==> src/rtl/muldiv_unit.sv <==
// Iterative RV32M multiply/divide unit (shift-add multiply, restoring divide) with START/VALID handshake.
// Optional macro FAST_MUL_EN: MUL/MULH/MULHSU/MULHU complete in one cycle; divides always iterate.
module muldiv_unit #(
    parameter int XLEN  = 32,
    parameter int CNT_W = 6
) (
    input  logic            CLK,
    input  logic            RESETN,
    input  logic            START,
    input  logic [4:0]      ALUOP,
    input  logic [XLEN-1:0] DATA1,
    input  logic [XLEN-1:0] DATA2,
    input  logic            KILL,
    output logic            BUSY,
    output logic            VALID,
    output logic [XLEN-1:0] RESULT
);

    typedef enum logic [1:0] {S_IDLE, S_CALC, S_DONE} state_t;

    localparam logic [2:0] OP_MUL    = 3'd0;
    localparam logic [2:0] OP_MULH   = 3'd1;
    localparam logic [2:0] OP_MULHSU = 3'd2;
    localparam logic [2:0] OP_MULHU  = 3'd3;
    localparam logic [2:0] OP_DIV    = 3'd4;
    localparam logic [2:0] OP_DIVU   = 3'd5;
    localparam logic [2:0] OP_REM    = 3'd6;
    localparam logic [2:0] OP_REMU   = 3'd7;
    localparam logic [CNT_W-1:0] LAST_ITER = CNT_W'(XLEN - 1);

    function automatic logic [XLEN-1:0] neg_if(input logic neg, input logic [XLEN-1:0] v);
        return neg ? -v : v;
    endfunction

    function automatic logic [2*XLEN-1:0] neg_if_wide(input logic neg, input logic [2*XLEN-1:0] v);
        return neg ? -v : v;
    endfunction

    state_t              state_q;
    logic [CNT_W-1:0]    cnt_q;
    logic [2:0]          op_q;
    logic [XLEN-1:0]     a_q, b_q;
    logic                neg_a_q, neg_b_q;
    logic [2*XLEN-1:0]   acc_q, acc_d;
    logic                busy_q, valid_q;
    logic [XLEN-1:0]     result_q;

    logic [2:0]          op_in;
    logic                sa_in, sb_in, neg_a_in, neg_b_in;
    logic [XLEN-1:0]     mag_a_in, mag_b_in;
    logic                accept, div_zero, div_ovf, special;
    logic [XLEN-1:0]     special_res;
    logic                fast_in;
    logic [XLEN-1:0]     fast_res;

    logic [XLEN:0]       mul_sum;
    logic [2*XLEN-1:0]   mul_next, div_next, prod_fix;
    logic [XLEN:0]       div_rem;
    logic                div_ge;
    logic [XLEN-1:0]     div_rem_nx, quo_fix, rem_fix, calc_res;

    // Accept-time decode: signedness, magnitudes and the early-exit cases
    always_comb begin
        op_in    = ALUOP[2:0];
        sa_in    = (op_in == OP_MUL) || (op_in == OP_MULH) || (op_in == OP_MULHSU) ||
                   (op_in == OP_DIV) || (op_in == OP_REM);
        sb_in    = sa_in && (op_in != OP_MULHSU);
        neg_a_in = sa_in && DATA1[XLEN-1];
        neg_b_in = sb_in && DATA2[XLEN-1];
        mag_a_in = neg_if(neg_a_in, DATA1);
        mag_b_in = neg_if(neg_b_in, DATA2);
        accept   = START && !KILL && (ALUOP[4:3] == 2'b01) && (state_q != S_CALC);
        div_zero = op_in[2] && (DATA2 == '0);
        div_ovf  = op_in[2] && !op_in[0] && (DATA1 == {1'b1, {(XLEN-1){1'b0}}}) && (DATA2 == '1);
        special  = div_zero || div_ovf;
        if (div_zero)
            special_res = op_in[1] ? DATA1 : '1;
        else
            special_res = op_in[1] ? '0 : DATA1;
    end

`ifdef FAST_MUL_EN
    logic [2*XLEN-1:0] fast_prod;
    // Sign-extend to full width; the low 2*XLEN bits of the product are exact for all variants
    assign fast_prod = {{XLEN{neg_a_in}}, DATA1} * {{XLEN{neg_b_in}}, DATA2};
    assign fast_in   = !op_in[2];
    assign fast_res  = (op_in == OP_MUL) ? fast_prod[XLEN-1:0] : fast_prod[2*XLEN-1:XLEN];
`else
    assign fast_in  = 1'b0;
    assign fast_res = '0;
`endif

    // One iteration step; acc holds {hi, lo} for multiply and {remainder, quotient} for divide
    always_comb begin
        mul_sum    = {1'b0, acc_q[2*XLEN-1:XLEN]} + {1'b0, (acc_q[0] ? a_q : {XLEN{1'b0}})};
        mul_next   = {mul_sum, acc_q[XLEN-1:1]};
        div_rem    = {acc_q[2*XLEN-1:XLEN], acc_q[XLEN-1]};
        div_ge     = div_rem >= {1'b0, b_q};
        div_rem_nx = div_ge ? XLEN'(div_rem - {1'b0, b_q}) : div_rem[XLEN-1:0];
        div_next   = {div_rem_nx, acc_q[XLEN-2:0], div_ge};
        acc_d      = op_q[2] ? div_next : mul_next;

        prod_fix   = neg_if_wide(neg_a_q ^ neg_b_q, acc_d);
        quo_fix    = neg_if(neg_a_q ^ neg_b_q, acc_d[XLEN-1:0]);
        rem_fix    = neg_if(neg_a_q, acc_d[2*XLEN-1:XLEN]);
        case (op_q)
            OP_MUL:                      calc_res = prod_fix[XLEN-1:0];
            OP_MULH, OP_MULHSU, OP_MULHU: calc_res = prod_fix[2*XLEN-1:XLEN];
            OP_DIV, OP_DIVU:             calc_res = quo_fix;
            OP_REM, OP_REMU:             calc_res = rem_fix;
            default:                     calc_res = '0;
        endcase
    end

    always_ff @(posedge CLK or negedge RESETN) begin
        if (!RESETN) begin
            state_q  <= S_IDLE;
            cnt_q    <= '0;
            op_q     <= '0;
            a_q      <= '0;
            b_q      <= '0;
            neg_a_q  <= 1'b0;
            neg_b_q  <= 1'b0;
            acc_q    <= '0;
            busy_q   <= 1'b0;
            valid_q  <= 1'b0;
            result_q <= '0;
        end else if (KILL) begin
            state_q <= S_IDLE;
            busy_q  <= 1'b0;
            valid_q <= 1'b0;
        end else begin
            case (state_q)
                S_CALC: begin
                    acc_q <= acc_d;
                    cnt_q <= cnt_q + 1'b1;
                    if (cnt_q == LAST_ITER) begin
                        state_q  <= S_DONE;
                        busy_q   <= 1'b0;
                        valid_q  <= 1'b1;
                        result_q <= calc_res;
                    end
                end
                default: begin
                    state_q <= S_IDLE;
                    busy_q  <= 1'b0;
                    valid_q <= 1'b0;
                    if (accept) begin
                        op_q    <= op_in;
                        a_q     <= mag_a_in;
                        b_q     <= mag_b_in;
                        neg_a_q <= neg_a_in;
                        neg_b_q <= neg_b_in;
                        cnt_q   <= '0;
                        if (special) begin
                            state_q  <= S_DONE;
                            valid_q  <= 1'b1;
                            result_q <= special_res;
                        end else if (fast_in) begin
                            state_q  <= S_DONE;
                            valid_q  <= 1'b1;
                            result_q <= fast_res;
                        end else begin
                            state_q <= S_CALC;
                            busy_q  <= 1'b1;
                            acc_q   <= {{XLEN{1'b0}}, (op_in[2] ? mag_a_in : mag_b_in)};
                        end
                    end
                end
            endcase
        end
    end

    assign BUSY   = busy_q;
    assign VALID  = valid_q;
    assign RESULT = result_q;

endmodule

==> config.mk <==
export PLATFORM = asap7
export DESIGN_NAME = muldiv_unit
export DESIGN_NICKNAME = d
export VERILOG_FILES = /design/src/rtl/muldiv_unit.sv
export SDC_FILE = /design/constraint.sdc
export NUM_CORES = 1
export LEC_CHECK = 0
export BUFFER_PORTS_ARGS = -buffer_cell BUFx2_ASAP7_75t_R
export CAP_MARGIN = 20
export CORE_AREA = 0.8 0.8 27.1 27.3
export CORNER = TC
export DETAILED_ROUTE_END_ITERATION = 8
export DIE_AREA = 0 0 27.9 28.1
export GPL_TIMING_DRIVEN = 0
export PLACE_DENSITY = 0.65
export SLEW_MARGIN = 20
export SYNTH_ARGS = -nofsm -noshare
export SYNTH_HDL_FRONTEND = slang
export SYNTH_SLANG_ARGS = --single-unit
==> constraint.sdc <==
# times in ps, capacitances in fF
create_clock -name CLK -period 1340 [get_ports CLK]
set_clock_uncertainty 15 [all_clocks]
set_input_delay 67 -clock CLK [delete_from_list [all_inputs] [get_ports CLK]]
set_output_delay 67 -clock CLK [all_outputs]
set_load 1 [all_outputs]
### Yosys cells after proc, flatten, opt, wreduce, memory -nomap -nowiden

Index checks and enable logic that the tools add are counted.

* reductions and logical operators: 29
* add/subtract/negate cells: 8
* equal/unequal tests: 21
* multiplexer cells: 37
* magnitude comparators: 1
* bitwise logic cells: 3

Operators by type and width (count)
* 32-bit 2-to-1 mux: 14
* 64-bit 2-to-1 mux: 5
* 32-bit negation: 4
* 32-bit one-hot mux with 4 select lines: 1
* 32-bit == test (second input constant): 2
* 64-bit negation: 1
* 32-bit by 32-bit adder with 33-bit output: 1
* 33-bit by 32-bit >= comparator with 1-bit output: 1
* 32-bit zero test: 1
* 32-bit subtractor: 1
* 3-bit == test (second input constant): 6
* 6-bit 2-to-1 mux: 2
* 1-bit logical AND: 10
* 1-bit 2-to-1 mux: 10
* 2-bit 2-to-1 mux: 5
* 3-bit by 2-bit == test with 1-bit output (second input constant): 3
* 6-bit by 1-bit adder with 6-bit output (second input constant): 1
* 3-bit by 1-bit == test with 1-bit output (second input constant): 2
* 6-bit by 5-bit == test with 1-bit output (second input constant): 1
* 3-bit zero test: 2
* 3-bit AND reduction: 2
* 1-bit logical OR: 5
* 2-bit by 1-bit == test with 1-bit output (second input constant): 2
* 2-bit by 1-bit inequality test with 1-bit output (second input constant): 2
* other kinds (11): 15

* bits in registers: 175
* input bits: 73
* logic and storage cells: 110
* output and inout bits: 34

### Depth between registers and ports, before layout

Gate-level depths: netlist of the first run.

* depth after elaboration: 12
* gate-level depth with buffers: 23

### Least setup slack after synthesis of the first run

Ideal clock, no wire load.

* kind: reg-to-reg
* start point: reg acc_q[0]
* end point: reg result_q[29] (netlist: RESULT[29])
* buffers on the path: 6
* slack: 455.7 ps
* library setup time: 27.6 ps
* arrival: 841.7 ps
* period minus slack after synthesis: 884.3 ps
* stages on the path, launching flop included: 24
* cells stage by stage: DFFASRHQNx1 -> BUFx2 -> BUFx2 -> BUFx2 -> BUFx2 -> BUFx2 -> OR2x2 -> FAx1 -> INVx1 -> AO21x1 -> AO221x1 -> AND3x1 -> OA211x2 -> BUFx2 -> OAI21x1 -> NAND3x1 -> OR4x1 -> OR5x1 -> OR5x1 -> OR5x1 -> OA31x2 -> XNOR2x1 -> OA211x2 -> OAI22x1

* word-level cells in the longest chain between the ends: 8
* elaborated cells on any way between the ends: 12
* those cells by class: 4 x add/sub; 8 x mux

Ends and longest elaborated chain
* start: declaration: RTL line 44 `logic [2*XLEN-1:0] acc_q, acc_d;`
* start signal: assignment: RTL line 166 `acc_q <= {{XLEN{1'b0}}, (op_in[2] ? mag_a_in : mag_b_in)};`
* 32-bit 2-to-1 mux: RTL line 95 `mul_sum = {1'b0, acc_q[2*XLEN-1:XLEN]} + {1'b0, (acc_q[0] ? a_q : {XLEN{1'b0}})};`
* 32-bit by 32-bit adder with 33-bit output: RTL line 95
* 64-bit 2-to-1 mux (*): RTL line 101 `acc_d = op_q[2] ? div_next : mul_next;`
* 64-bit negation or 32-bit negation (tied branches): RTL line 36, 32
* 64-bit 2-to-1 mux or 32-bit 2-to-1 mux (tied branches): RTL line 36, 32
* 32-bit one-hot mux with 4 select lines (*): RTL line 106 `case (op_q)`
* 32-bit 2-to-1 mux (*): RTL line 137 `if (cnt_q == LAST_ITER) begin`
* 32-bit 2-to-1 mux (*): RTL line 133 `case (state_q)`
* end signal: assignment: RTL line 141 `result_q <= calc_res;`
* end signal: assignment: RTL line 158 `result_q <= special_res;`
* end signal: assignment: RTL line 162 `result_q <= fast_res;`
* end: declaration: RTL line 46 `logic [XLEN-1:0] result_q;`

Mark *: on every way between the ends. The rest lies on a longest branch, timed or not. The select of a mux whose other input is x is not followed.
A chain may end at the register's enable or synchronous reset.

### Final worst setup path of the first run

Ends and elaborated chain as after synthesis.

==> results of run 1 <==
-- timing repair --
action,CTS,global route
hold endpoints to repair,54,0
hold buffers,4,0
gates resized for setup,0,0
-- power groups by stage --
stage	registers (W)	clock network, W	logic (W)
after floorplan	0.000236	0	0.00104
after global placement	0.000248	0	0.00123
after detailed placement	0.000248	0	0.00125
after CTS	0.000245	0.000181	0.00125
after global routing	0.000248	0.000186	0.00130
final	0.000245	0.000181	0.00128
-- registers in the layout (all words and copies together) (netlist names) --
| signal | count |
|---|---|
| a_q | 32 |
| b_q | 32 |
| RESULT | 32 |
| cnt_q | 6 |
| BUSY | 1 |
| neg_a_q | 1 |
| acc_q | 64 |
| op_q | 3 |
| state_q | 1 |
| neg_b_q | 1 |
-- cell type report --
class                           instances  area [um^2]
Multi-Input combinational cell       2112          235
Tap cell                              246         7.17
Sequential cell                       173         65.6
Inverter                              151         6.62
Tie cell                              173         7.57
Clock inverter                         13         3.22
Timing Repair Buffer                  111         9.26
Buffer                                198         14.7
Fill cell                            3862          340
Clock buffer                           19         5.69
-- critical path, stage by stage (launching register included) --
cell                     delay [ps]
DFFASRHQNx1_ASAP7_75t_R          72
BUFx2_ASAP7_75t_R                45
BUFx2_ASAP7_75t_R                49
BUFx2_ASAP7_75t_R                54
BUFx2_ASAP7_75t_R                53
BUFx2_ASAP7_75t_R                60
OR2x2_ASAP7_75t_R                40
FAx1_ASAP7_75t_R                 25
INVx1_ASAP7_75t_R                28
AO21x1_ASAP7_75t_R               25
AO221x1_ASAP7_75t_R              36
AND3x1_ASAP7_75t_R               43
OA211x2_ASAP7_75t_R              32
BUFx2_ASAP7_75t_R                29
OR5x1_ASAP7_75t_R                33
NAND3x1_ASAP7_75t_R              14
OR4x1_ASAP7_75t_R                50
OR5x1_ASAP7_75t_R                70
OR5x1_ASAP7_75t_R                67
OR5x1_ASAP7_75t_R                59
OA31x2_ASAP7_75t_R               30
XNOR2x1_ASAP7_75t_R              23
OA211x2_ASAP7_75t_R              38
OAI22x1_ASAP7_75t_R              15
-- cells in the mapped netlist (6+ instances only) --
cell	instances	area [um^2]
MAJx2_ASAP7_75t_R	27	3.54
BUFx3_ASAP7_75t_R	9	0.787
AO221x1_ASAP7_75t_R	42	6.12
XOR2x2_ASAP7_75t_R	44	7.06
AOI211x1_ASAP7_75t_R	14	2.45
INVx1_ASAP7_75t_R	150	6.56
NOR3x1_ASAP7_75t_R	11	1.76
OAI22x1_ASAP7_75t_R	17	2.48
AO22x1_ASAP7_75t_R	27	3.54
OA22x2_ASAP7_75t_R	12	1.75
OA31x2_ASAP7_75t_R	14	3.06
OA21x2_ASAP7_75t_R	187	19.1
AND2x2_ASAP7_75t_R	205	17.9
AOI221x1_ASAP7_75t_R	6	1.22
OAI21x1_ASAP7_75t_R	52	6.07
AND5x1_ASAP7_75t_R	19	2.22
NAND3x1_ASAP7_75t_R	32	5.13
OR3x1_ASAP7_75t_R	104	9.10
XNOR2x2_ASAP7_75t_R	193	31.0
AOI22x1_ASAP7_75t_R	7	1.02
AOI21x1_ASAP7_75t_R	88	10.3
AND4x1_ASAP7_75t_R	55	5.61
AO31x2_ASAP7_75t_R	8	1.87
BUFx2_ASAP7_75t_R	187	13.6
OR5x1_ASAP7_75t_R	24	2.80
AO211x2_ASAP7_75t_R	11	2.57
OR2x2_ASAP7_75t_R	86	7.52
NOR2x1_ASAP7_75t_R	89	7.79
AND3x1_ASAP7_75t_R	100	8.75
AO32x1_ASAP7_75t_R	54	6.30
DFFASRHQNx1_ASAP7_75t_R	173	65.6
OR4x1_ASAP7_75t_R	48	4.90
NAND2x1_ASAP7_75t_R	167	14.6
AO21x1_ASAP7_75t_R	235	20.6
OA211x2_ASAP7_75t_R	114	13.3
-- worst max-delay path by stage --
stage,to
5_1_grt,RESULT[29]
6_report,RESULT[29]
3_3_place_gp,RESULT[29]
2_1_floorplan,RESULT[29]
3_5_place_dp,RESULT[29]
4_1_cts,RESULT[29]
-- layer usage --
layer  share of wire  vias to the layer above  track usage
M1                 -                     9961            -
M2              0.33                    16600        0.401
M3              0.48                     3028        0.351
M4              0.15                      354       0.0597
M5             0.032                       23       0.0368
M6            0.0015                        4            0
M7           0.00043                        -            0
-- logic make-up after synthesis --
family                     share of synthesized area
AOI/OAI and AO/OA                              0.323
other                                       0.000136
xor gates and xnor gates                       0.119
DFF                                            0.204
adders and majority gates                     0.0123
buffers and inverters                         0.0662
and+or+nand+nor                                0.276
-- stage by stage --
stage / setup slack [ps] / hold slack [ps] / utilization
floorplan: 456 / 30.8 / -
global placement: 316 / 42.6 / 0.495
detailed placement: 312 / 42.9 / 0.497
CTS: 312 / 1.52 / 0.510
global route: 275 / 3.23 / 0.510
finish: 286 / 7.43 / 0.510
==> results.txt, run 1 <==
- The run finished with clean final reports.
- Final standard cell count with taps included and fillers excluded: 3,196
- Worst min-delay path endpoint: b_q[8]
- Internal power summed over all cells: 0.000872 W
* Critical Path End Type: flip-flop
- Final period demand of the worst path: 1054 ps
* Die area: 784 um^2
- R2r endpoint: RESULT[29]
- First-pass detailed-route iteration total: 5
- The first routing iteration left 769 violations.
- Of the cells placed in the final design, the portion with a size suffix greater than 1 is 0.427.
* PD cells: 4810 nW/um^2
- For this run, asynchronously set or reset flops after synthesis account for 1.00.
- Tracing the worst setup path back leads to its startpoint at acc_q[0].
- Die outline width: 27.9 um
- TritonCTS built the clock tree.
* Crit Path Max Fanout: 10
- The repair_antennas step left the layout with diodes totalling 0.
- For the worst flop-to-flop path, the logic depth is 23.
- The worst hold path was traced through 3 stages.
- The worst register-to-register path begins at acc_q[0].
* Placer congestion estimate: 0.671
- By startpoint and endpoint, the worst setup path is classified as flip-flop to flip-flop.
* Estimated wirelength of the detail-placed design: 9600 um
- Gate count after technology mapping: 2,635
* Total GRT Usage: 0.174
* Drt total wl: 11,700 um
- The worst hold path belongs to the class input port to flip-flop.
* Routed M2 length: 3880 um
* Synthesis-stage register bit count: 173
- Count of cell types in the netlist: 51
* Seq/Total Area, Yosys: 0.204
- Switching power as a share of total power: 0.489
- I/O pin cnt: 107
* Commonest cells after routing, fill and taps aside: BUFx2_ASAP7_75t_R, AO21x1_ASAP7_75t_R, AND2x2_ASAP7_75t_R, XNOR2x2_ASAP7_75t_R, OA21x2_ASAP7_75t_R
* Design area: 354 um^2
* Most frequent standard cell in the layout excluding fill and tap cells: BUFx2_ASAP7_75t_R
- In this run the vertical extent of the chip is 28.1 um.
* DRC violation count after routing: 0
* Cells after DPL: 3,160
- Dividing the detail-routed wire length by the instance count gives 3.67 um.
- The worst setup path is launched from a flip-flop.
* Total power draw: 0.00171 W
- Total of max-cap violations: 0
* Net load switching power: 0.000834 W
* Area growth from synthesis to layout: 10.2%
- The count of nets left with antenna violations once routing finished came out at 0.
- Fin nets: 3,012
* GR Overflow Total: 0
* Via count: 30,000
- The total area inside the core boundary comes to 694 um^2.
* Maximum count of clock buffers along a single path: 2
- Total M4 wirelength after detailed routing: 1810 um
* Dominant register cell in the synthesized netlist: DFFASRHQNx1_ASAP7_75t_R
- Setup violations remaining at the end of the flow were counted as 0.
- Summed over all nets, wire length on M3 after detailed routing comes to 5640 um.
* Vias per std cell: 9.38
* Clock Power Share: 0.106
- Required time of the worst setup path: 1387 ps
- Worst vdd ir: 1670 uV
- Data arrives at the worst endpoint at 1101 ps.
- The floorplan has 98 rows.
* Clock-pin slew reported for the worst setup and hold paths after clock tree synthesis: 15 ps
- For this configuration, the core starts out at a cell density of 0.463.
- The final number of hold-violating endpoints came to 0.
- The cell sitting at the root of the clock tree is a BUFx8_ASAP7_75t_R.
* H-tree level count: 4
- The average instance in the mapped netlist occupies 0.122 um^2.
* Setup TNS Final: 0 ps
- Setup repair after global routing left no endpoint under its margin.
- Total number of yosys warnings: 1
* Register share of total power: 0.144
- CTS Buf Count: 17
- After synthesis the cells add up to 322 um^2.
* Combinational group share of total power: 0.750
- Share of the clock period used by the worst path after layout: 0.787
- The first global-routing pass estimated 16,200 um of wire.
- Final-report max-slew violation count: 0
- The clock drives 173 sinks.
- Number of global-route vias before repair: 24,800
- Summing all placed instances gives a cell area of 345 um^2.
- Source of the worst hold timing path: DATA2[8]
- P_leak: 276 nW
- Internal reg-to-reg setup slack: 286 ps
* Worst max-slew margin expressed relative to the limit: 0.387
- The clock reaches the later pin of the worst-skew pair after 87 ps.
* Top achievable clock speed: 0.949 GHz
- Largest net degree at the start of global routing: 63
* Number of buffers inserted to repair setup after CTS: 0
* Slew at the pin with the worst max-slew slack: 196 ps
- Total of buffers placed on input and output ports: 104
No activity file was read; power rests on OpenSTA's default activity.
==> run 2, diff against run 1 <==
clock period = 970 ps   (was 1340 ps; I/O delays follow)
==> run 2 against run 1 <==
Effect of this change: wire length decreased by 0.44%; total power increased by 38%; via count about the same; flip-flop and latch count unchanged; critical path depth decreased by 2; setup slack got worse by 260 ps; combinational power increased by 38%; non-clock buffer count increased by 31; sequential power increased by 38%; first-iteration DRC count decreased by 2.5%; clock power increased by 38%.
==> results.txt, run 2 (synthesized netlist as in run 1, its figures left out) <==
- The H-tree was split into 4 levels.
- The tree is rooted in a BUFx8_ASAP7_75t_R.
- Placement-stage worst setup slack: -57.8 ps
* Maximum count of clock buffers along a single path: 2
- After detailed routing, the average wire length per cell comes to 3.62 um.
* Number of nets with antenna violations after routing: 0
- Across all setup checks in the final design, the least slack found is 24.0 ps.
- Commonest cells after routing, fill and taps aside: BUFx2_ASAP7_75t_R, AO21x1_ASAP7_75t_R, AND2x2_ASAP7_75t_R, XNOR2x2_ASAP7_75t_R, OA21x2_ASAP7_75t_R
- STA puts the critical path data required time at 1017 ps.
* Slew at the pin with the worst max-slew slack: 173 ps
- Total of buffers placed on input and output ports: 104
* Worst-path cell chain: BUFx2 > BUFx2 > BUFx3 > OR2x2 > FAx1 > INVx1 > AO21x1 > AO221x1 > AND3x1 > OA211x2 > BUFx2 > OR5x1 > NAND3x1 > OR4x1 > OR5x1 > OR5x1 > OR5x1 > OA31x2 > XNOR2x1 > OA211x2 > OAI22x1
- The final number of hold-violating endpoints came to 0.
* Area growth from synthesis to layout: 10.9%
- Total GRT Usage: 0.174
- I/O pin cnt: 107
* Critical Path End Type: flip-flop
- TritonCTS built the clock tree.
- GR Overflow Total: 0
* Row count: 98
* DRC violation count after routing: 0
* Data arrival time of the critical path: 993 ps
- Worst vdd ir: 2310 uV
- Switching power as a share of total power: 0.488
* Setup repair after global routing missed its margin: false
- The routed design has 11,700 um of wire.
- The library cell used most frequently in the layout, excluding fill and tap cells, is BUFx2_ASAP7_75t_R.
* Largest incremental delay on the critical path: 72 ps
- Setup TNS Final: 0 ps
* P_leak: 278 nW
- Of all nets on the critical path, the largest fanout is 28.
* Setup-violating endpoint count in the final report: 0
* Total power draw: 0.00235 W
- The worst hold path belongs to the class input port to flip-flop.
- After clock tree synthesis, the clock-pin slew on the worst setup and hold paths is 15 ps.
- Design area: 357 um^2
* DR iter-0 viols: 750
- Combinational group share of total power: 0.750
* Initial core utilization: 0.463
- Startpoint-to-endpoint class of the critical path: flip-flop to flip-flop
* Flip-flop count of the largest register, all copies and words added: 64
* Result of the run: complete, no violations
- Power spread over the standard cell area amounts to 6600 nW/um^2.
- Placeable core region: 694 um^2
- Final standard cell count with taps included and fillers excluded: 3,227
* Top achievable clock speed: 1.06 GHz
- In this run the horizontal extent of the chip is 27.9 um.
* Area after detailed placement: 345 um^2
* Count of fill cells added during filler insertion: 3,845
* Worst-skew pair later-pin latency: 87 ps
- Measured against its own limit, the worst slew margin works out to 0.458.
* Net load switching power: 0.00115 W
* CTS Buf Count: 17
- Entering global routing, the biggest net connects 63 pins.
* Vertical die dimension: 28.1 um
* Internal power summed over all cells: 0.00121 W
* Estimated wirelength of the detail-placed design: 9600 um
- acc_q holds more flip-flops than any other register.
- The tool flagged a number of max-cap violations equal to 0.
* First-pass detailed-route iteration total: 4
- For this design, the slowest cell found on the critical path is DFFASRHQNx1_ASAP7_75t_R.
- Ratio of cells with drive above 1 in the final layout: 0.433
* Via count: 29,900
- In this run, placement finished with an instance count of 3,160.
- The via count of the first global-routing pass came to 24,900.
- Placer congestion estimate: 0.671
- Register share of total power: 0.144
- Inserted Diodes: 0
- For this run, the post-layout net count is 3,043.
- The worst path in the final design needs a cycle of 946 ps, including I/O delays and setup.
- # clock sinks: 173
* Cell repeated most along the worst path: OR5x1_ASAP7_75t_R
- Clock Power Share: 0.106
* Kind of start point of the critical path: flip-flop
- Dividing the detail-routed via count by the number of cells gives 9.28.
* Share of the clock period used by the worst path after layout: 0.975
- Wire length of the first global-routing pass: 16,200 um
- The number of pins with negative max-slew slack in the final report came to 0.
* Die area: 784 um^2
- Number of buffers inserted to repair setup after CTS: 0
run 2: changes by cell type in the layout (fill, tap and decap cells not counted), sizes merged:
| cell | change |
|---|---|
| BUF | +31 |
run 2: cell type report:
type | instances | area [um^2] | area share
multi-input combinational | 2112 | 235 | 0.658
sequential | 173 | 65.6 | 0.184
buffer | 194 | 14.4 | 0.0404
timing repair buffer | 146 | 11.8 | 0.0331
tie | 173 | 7.57 | 0.0212
tap | 246 | 7.17 | 0.0201
inverter | 151 | 6.62 | 0.0186
clock buffer | 19 | 5.69 | 0.0159
clock inverter | 13 | 3.22 | 0.00903
run 2: critical path: cells and delay by family, from the launching register on:
kind | cells | cell delay [ps]
and+or+nand+nor | 8 | 379
DFF | 1 | 72
xor gates and xnor gates | 1 | 22
adders and majority gates | 1 | 26
AOI/OAI and AO/OA | 6 | 175
buffers and inverters | 5 | 220
run 2: what timing repair did:
action | in CTS | in global routing
hold buffers | 36 | 3
gates resized for setup | 0 | 1
endpoints found under the hold margin | 81 | 3
endpoints found under the setup margin | 8 | 1
run 2: metrics by stage:
| step | util | hold slack, ps |
|---|---|---|
| after CTS | 0.513 | 0.444 |
| final | 0.514 | 4.91 |
| after floorplan | - | 12.3 |
| after global placement | 0.495 | 42.6 |
| after detailed placement | 0.497 | 42.9 |
| after global routing | 0.514 | 0.986 |
run 2: metal layers:
layer	up-vias	global-route usage	wire length, um
M1	10000	-	-
M2	16600	0.400	3830
M3	2952	0.353	5630
M4	344	0.0577	1800
M5	22	0.0369	375
M6	2	0	37
M7	-	0	0
run 2: worst paths after layout:
path                             from         end  slack (ps)  depth (start not counted)
max                          acc_q[0]  RESULT[29]          24                         21
min                         DATA2[17]     b_q[17]           5                          3
max reg2reg                  acc_q[0]  RESULT[29]          24                         21
min reg2reg                RESULT[15]  RESULT[15]          42                          1
max in group asynchronous      RESETN     a_q[19]         816                          6
min in group asynchronous      RESETN     a_q[21]          11                          5
run 2: power groups by stage:
stage,sequential (W),clock [W],combinational [W]
finish,0.000339,0.000249,0.00177
floorplan,0.000326,0,0.00143
global route,0.000343,0.000257,0.00180
detailed placement,0.000342,0,0.00172
global placement,0.000342,0,0.00171
CTS,0.000338,0.000250,0.00173
==> run 3, diff against run 2 <==
CORE_AREA = 1.2 1.2 27.5 27.7   (was 0.8 0.8 27.1 27.3)
DIE_AREA = 0 0 28.7 28.9   (was 0 0 27.9 28.1)
==> run 3 against run 2 <==
Effect of this change: non-clock buffer count shrank 12; global-route usage is 1.1 points lower; via count is essentially flat; flip-flop and latch count unchanged; sequential share of layout area about the same; critical endpoint unchanged.
==> results.txt, run 3 (synthesized netlist as in run 1, its figures left out) <==
- The finished cells cover 356 um^2.
- Number of nets with antenna violations after routing: 0
- Row count: 97
* PD cells: 6600 nW/um^2
- In the final layout, flip-flops and latches occupy 65.6 um^2.
- In this run, the number of DRC markers left after iteration 0 of detailed routing was 936.
- The largest single stage delay on the critical path is 75 ps.
* Cell family with most CP delay: simple AND/OR/NAND/NOR gates
- The die covers 829 um^2.
- Internal reg-to-reg setup slack: 19 ps
- Worst max-slew margin expressed relative to the limit: 0.470
- Clock latency on the worst-skew pair, taken at its later pin, is 87 ps.
* Hold Fails Final Rpt: 0
* Cell repeated most along the worst path: OR5x1_ASAP7_75t_R
* Data arrival time of the critical path: 1000 ps
- Drt total wl: 11,600 um
- Among all stages on the critical path, the largest delay is contributed by DFFASRHQNx1_ASAP7_75t_R.
- Vertical die dimension: 28.9 um
* Critical Path End Type: flip-flop
- The first global-routing pass estimated 16,200 um of wire.
- Once detailed placement completed, the half-perimeter wirelength came to 9580 um.
- Derived from the worst setup path, the maximum achievable clock frequency is 1.05 GHz.
- Kind of start point of the critical path: flip-flop
* Count of fill cells added during filler insertion: 3,657
- Slew at the pin with the worst max-slew slack: 170 ps
- Together, buffers and inverters on the worst path number 5.
- In this run the count of I/O pins placed on the die edge is 107.
* Type of the most critical hold path: input port to flip-flop
- Area growth from synthesis to layout: 10.7%
- At the end of the flow, the number of nets in the layout was 3,031.
- Post-route setup slack: 19.0 ps
* Clock root buffer master: BUFx8_ASAP7_75t_R
- Measured on the finished design, the core utilization comes to 0.518.
* Total GRT Usage: 0.163
- In the final layout, the multi-input gates occupy 235 um^2.
- Number of buffers inserted to repair setup after CTS: 0
* Startpoint-to-endpoint class of the critical path: flip-flop to flip-flop
* Total of max-cap violations: 0
- In the routed design, unresolved DRC markers number 0.
* Result of the run: complete, no violations
* Placer congestion estimate: 0.674
- Clock-pin slew was measured on the worst setup and hold paths at 17 ps.
* CTS Buf Count: 17
- Flip-flop count of the largest register, all copies and words added: 64
- On the final layout, the worst hold slack is 3.32 ps.
- Before antenna repair, the detailed router went through 4 iterations.
- Worst-path cell chain: BUFx2 > BUFx2 > BUFx3 > OR2x2 > FAx1 > INVx1 > AO21x1 > AO221x1 > AND3x1 > OA211x2 > BUFx2 > OR5x1 > NAND3x1 > OR4x1 > OR5x1 > OR5x1 > OR5x1 > OA31x2 > XNOR2x1 > OA211x2 > OAI22x1
* Register bank with the most flops: acc_q
* Initial core utilization: 0.468
* Ratio of cells with drive above 1 in the final layout: 0.431
* Placeable core region: 687 um^2
* Maximum count of clock buffers along a single path: 2
- Final period demand of the worst path: 951 ps
* Routed wirelength normalized by instance count: 3.62 um
* Worst vdd ir: 2280 uV
- Final standard cell count with taps included and fillers excluded: 3,212
- Placement-stage worst setup slack: -65.4 ps
- Setup violations remaining at the end of the flow were counted as 0.
* Setup repair after global routing missed its margin: false
- Along the worst path, the maximum fanout reaches 28.
- Of the available clock period, the critical path in the final layout requires 0.980.
- The clock net in this run drives a total of 173 sinks.
- The final route contains 29,900 vias.
- The number of antenna diodes in the final layout is 0.
- P_leak: 277 nW
- Final-report max-slew violation count: 0
- Most frequent standard cell in the layout excluding fill and tap cells: BUFx2_ASAP7_75t_R
* Number of global-route vias before repair: 25,100
- From left edge to right edge, the die measures 28.7 um.
- Vias per std cell: 9.32
* Total of buffers placed on input and output ports: 104
* Cells after DPL: 3,157
- The placed instances occupy a cell area of 345 um^2.
* H-tree level count: 4
* GR Overflow Total: 0
- TritonCTS clock tree: built
- Largest net degree at the start of global routing: 61
- The library cells used most frequently in the layout, excluding fill and tap cells, are BUFx2_ASAP7_75t_R, AO21x1_ASAP7_75t_R, AND2x2_ASAP7_75t_R, XNOR2x2_ASAP7_75t_R, OA21x2_ASAP7_75t_R.
- For the worst setup path, the data required time is 1019 ps.
-- run 3: layout make-up --
| class | instances | share of cell area |
|---|---|---|
| multi-input combinational | 2112 | 0.659 |
| tie | 173 | 0.0213 |
| inverter | 151 | 0.0186 |
| timing repair buffer | 134 | 0.0307 |
| clock buffer | 18 | 0.0155 |
| buffer | 194 | 0.0405 |
| clock inverter | 14 | 0.0101 |
| tap | 243 | 0.0199 |
| sequential | 173 | 0.184 |
-- run 3: metal layers --
metal / vias to the layer above / GRT usage / wire length, um
M3: 3085 / 0.326 / 5510
M7: - / 0 / 0
M1: 10000 / - / -
M6: 0 / 0 / 16
M5: 12 / 0.0363 / 384
M4: 361 / 0.0720 / 1920
M2: 16500 / 0.363 / 3820
-- run 3: timing repair --
action / in CTS / in global routing
pin swaps: 0 / 0
hold buffers: 26 / 1
endpoints found under the setup margin: 11 / 1
resized for setup: 0 / 1
hold endpoints to repair: 76 / 1
-- run 3: final timing paths --
check	startpoint	to	cells past startpoint
setup / recovery	acc_q[0]	RESULT[29]	21
hold / removal	DATA2[17]	b_q[17]	3
setup reg to reg	acc_q[0]	RESULT[29]	21
hold reg to reg	RESULT[9]	RESULT[9]	1
max in group asynchronous	RESETN	b_q[2]	6
min in group asynchronous	RESETN	RESULT[4]	5
-- run 3: stage by stage --
stage               power, W  TNS [ps]
floorplan            0.00176         0
global placement     0.00205      -169
detailed placement   0.00206      -192
CTS                  0.00231         0
global route         0.00240         0
finish               0.00235         0
-- run 3: worst min-delay path: stages --
cell                delay, ps
BUFx2_ASAP7_75t_R          16
XOR2x2_ASAP7_75t_R         31
OA21x2_ASAP7_75t_R         24
-- run 3: power by group --
part	switching, W	internal [W]	total (W)
clock network	0.000116	0.000133	0.000249
registers	0.0000637	0.000274	0.000338
logic	0.000967	0.000795	0.00176
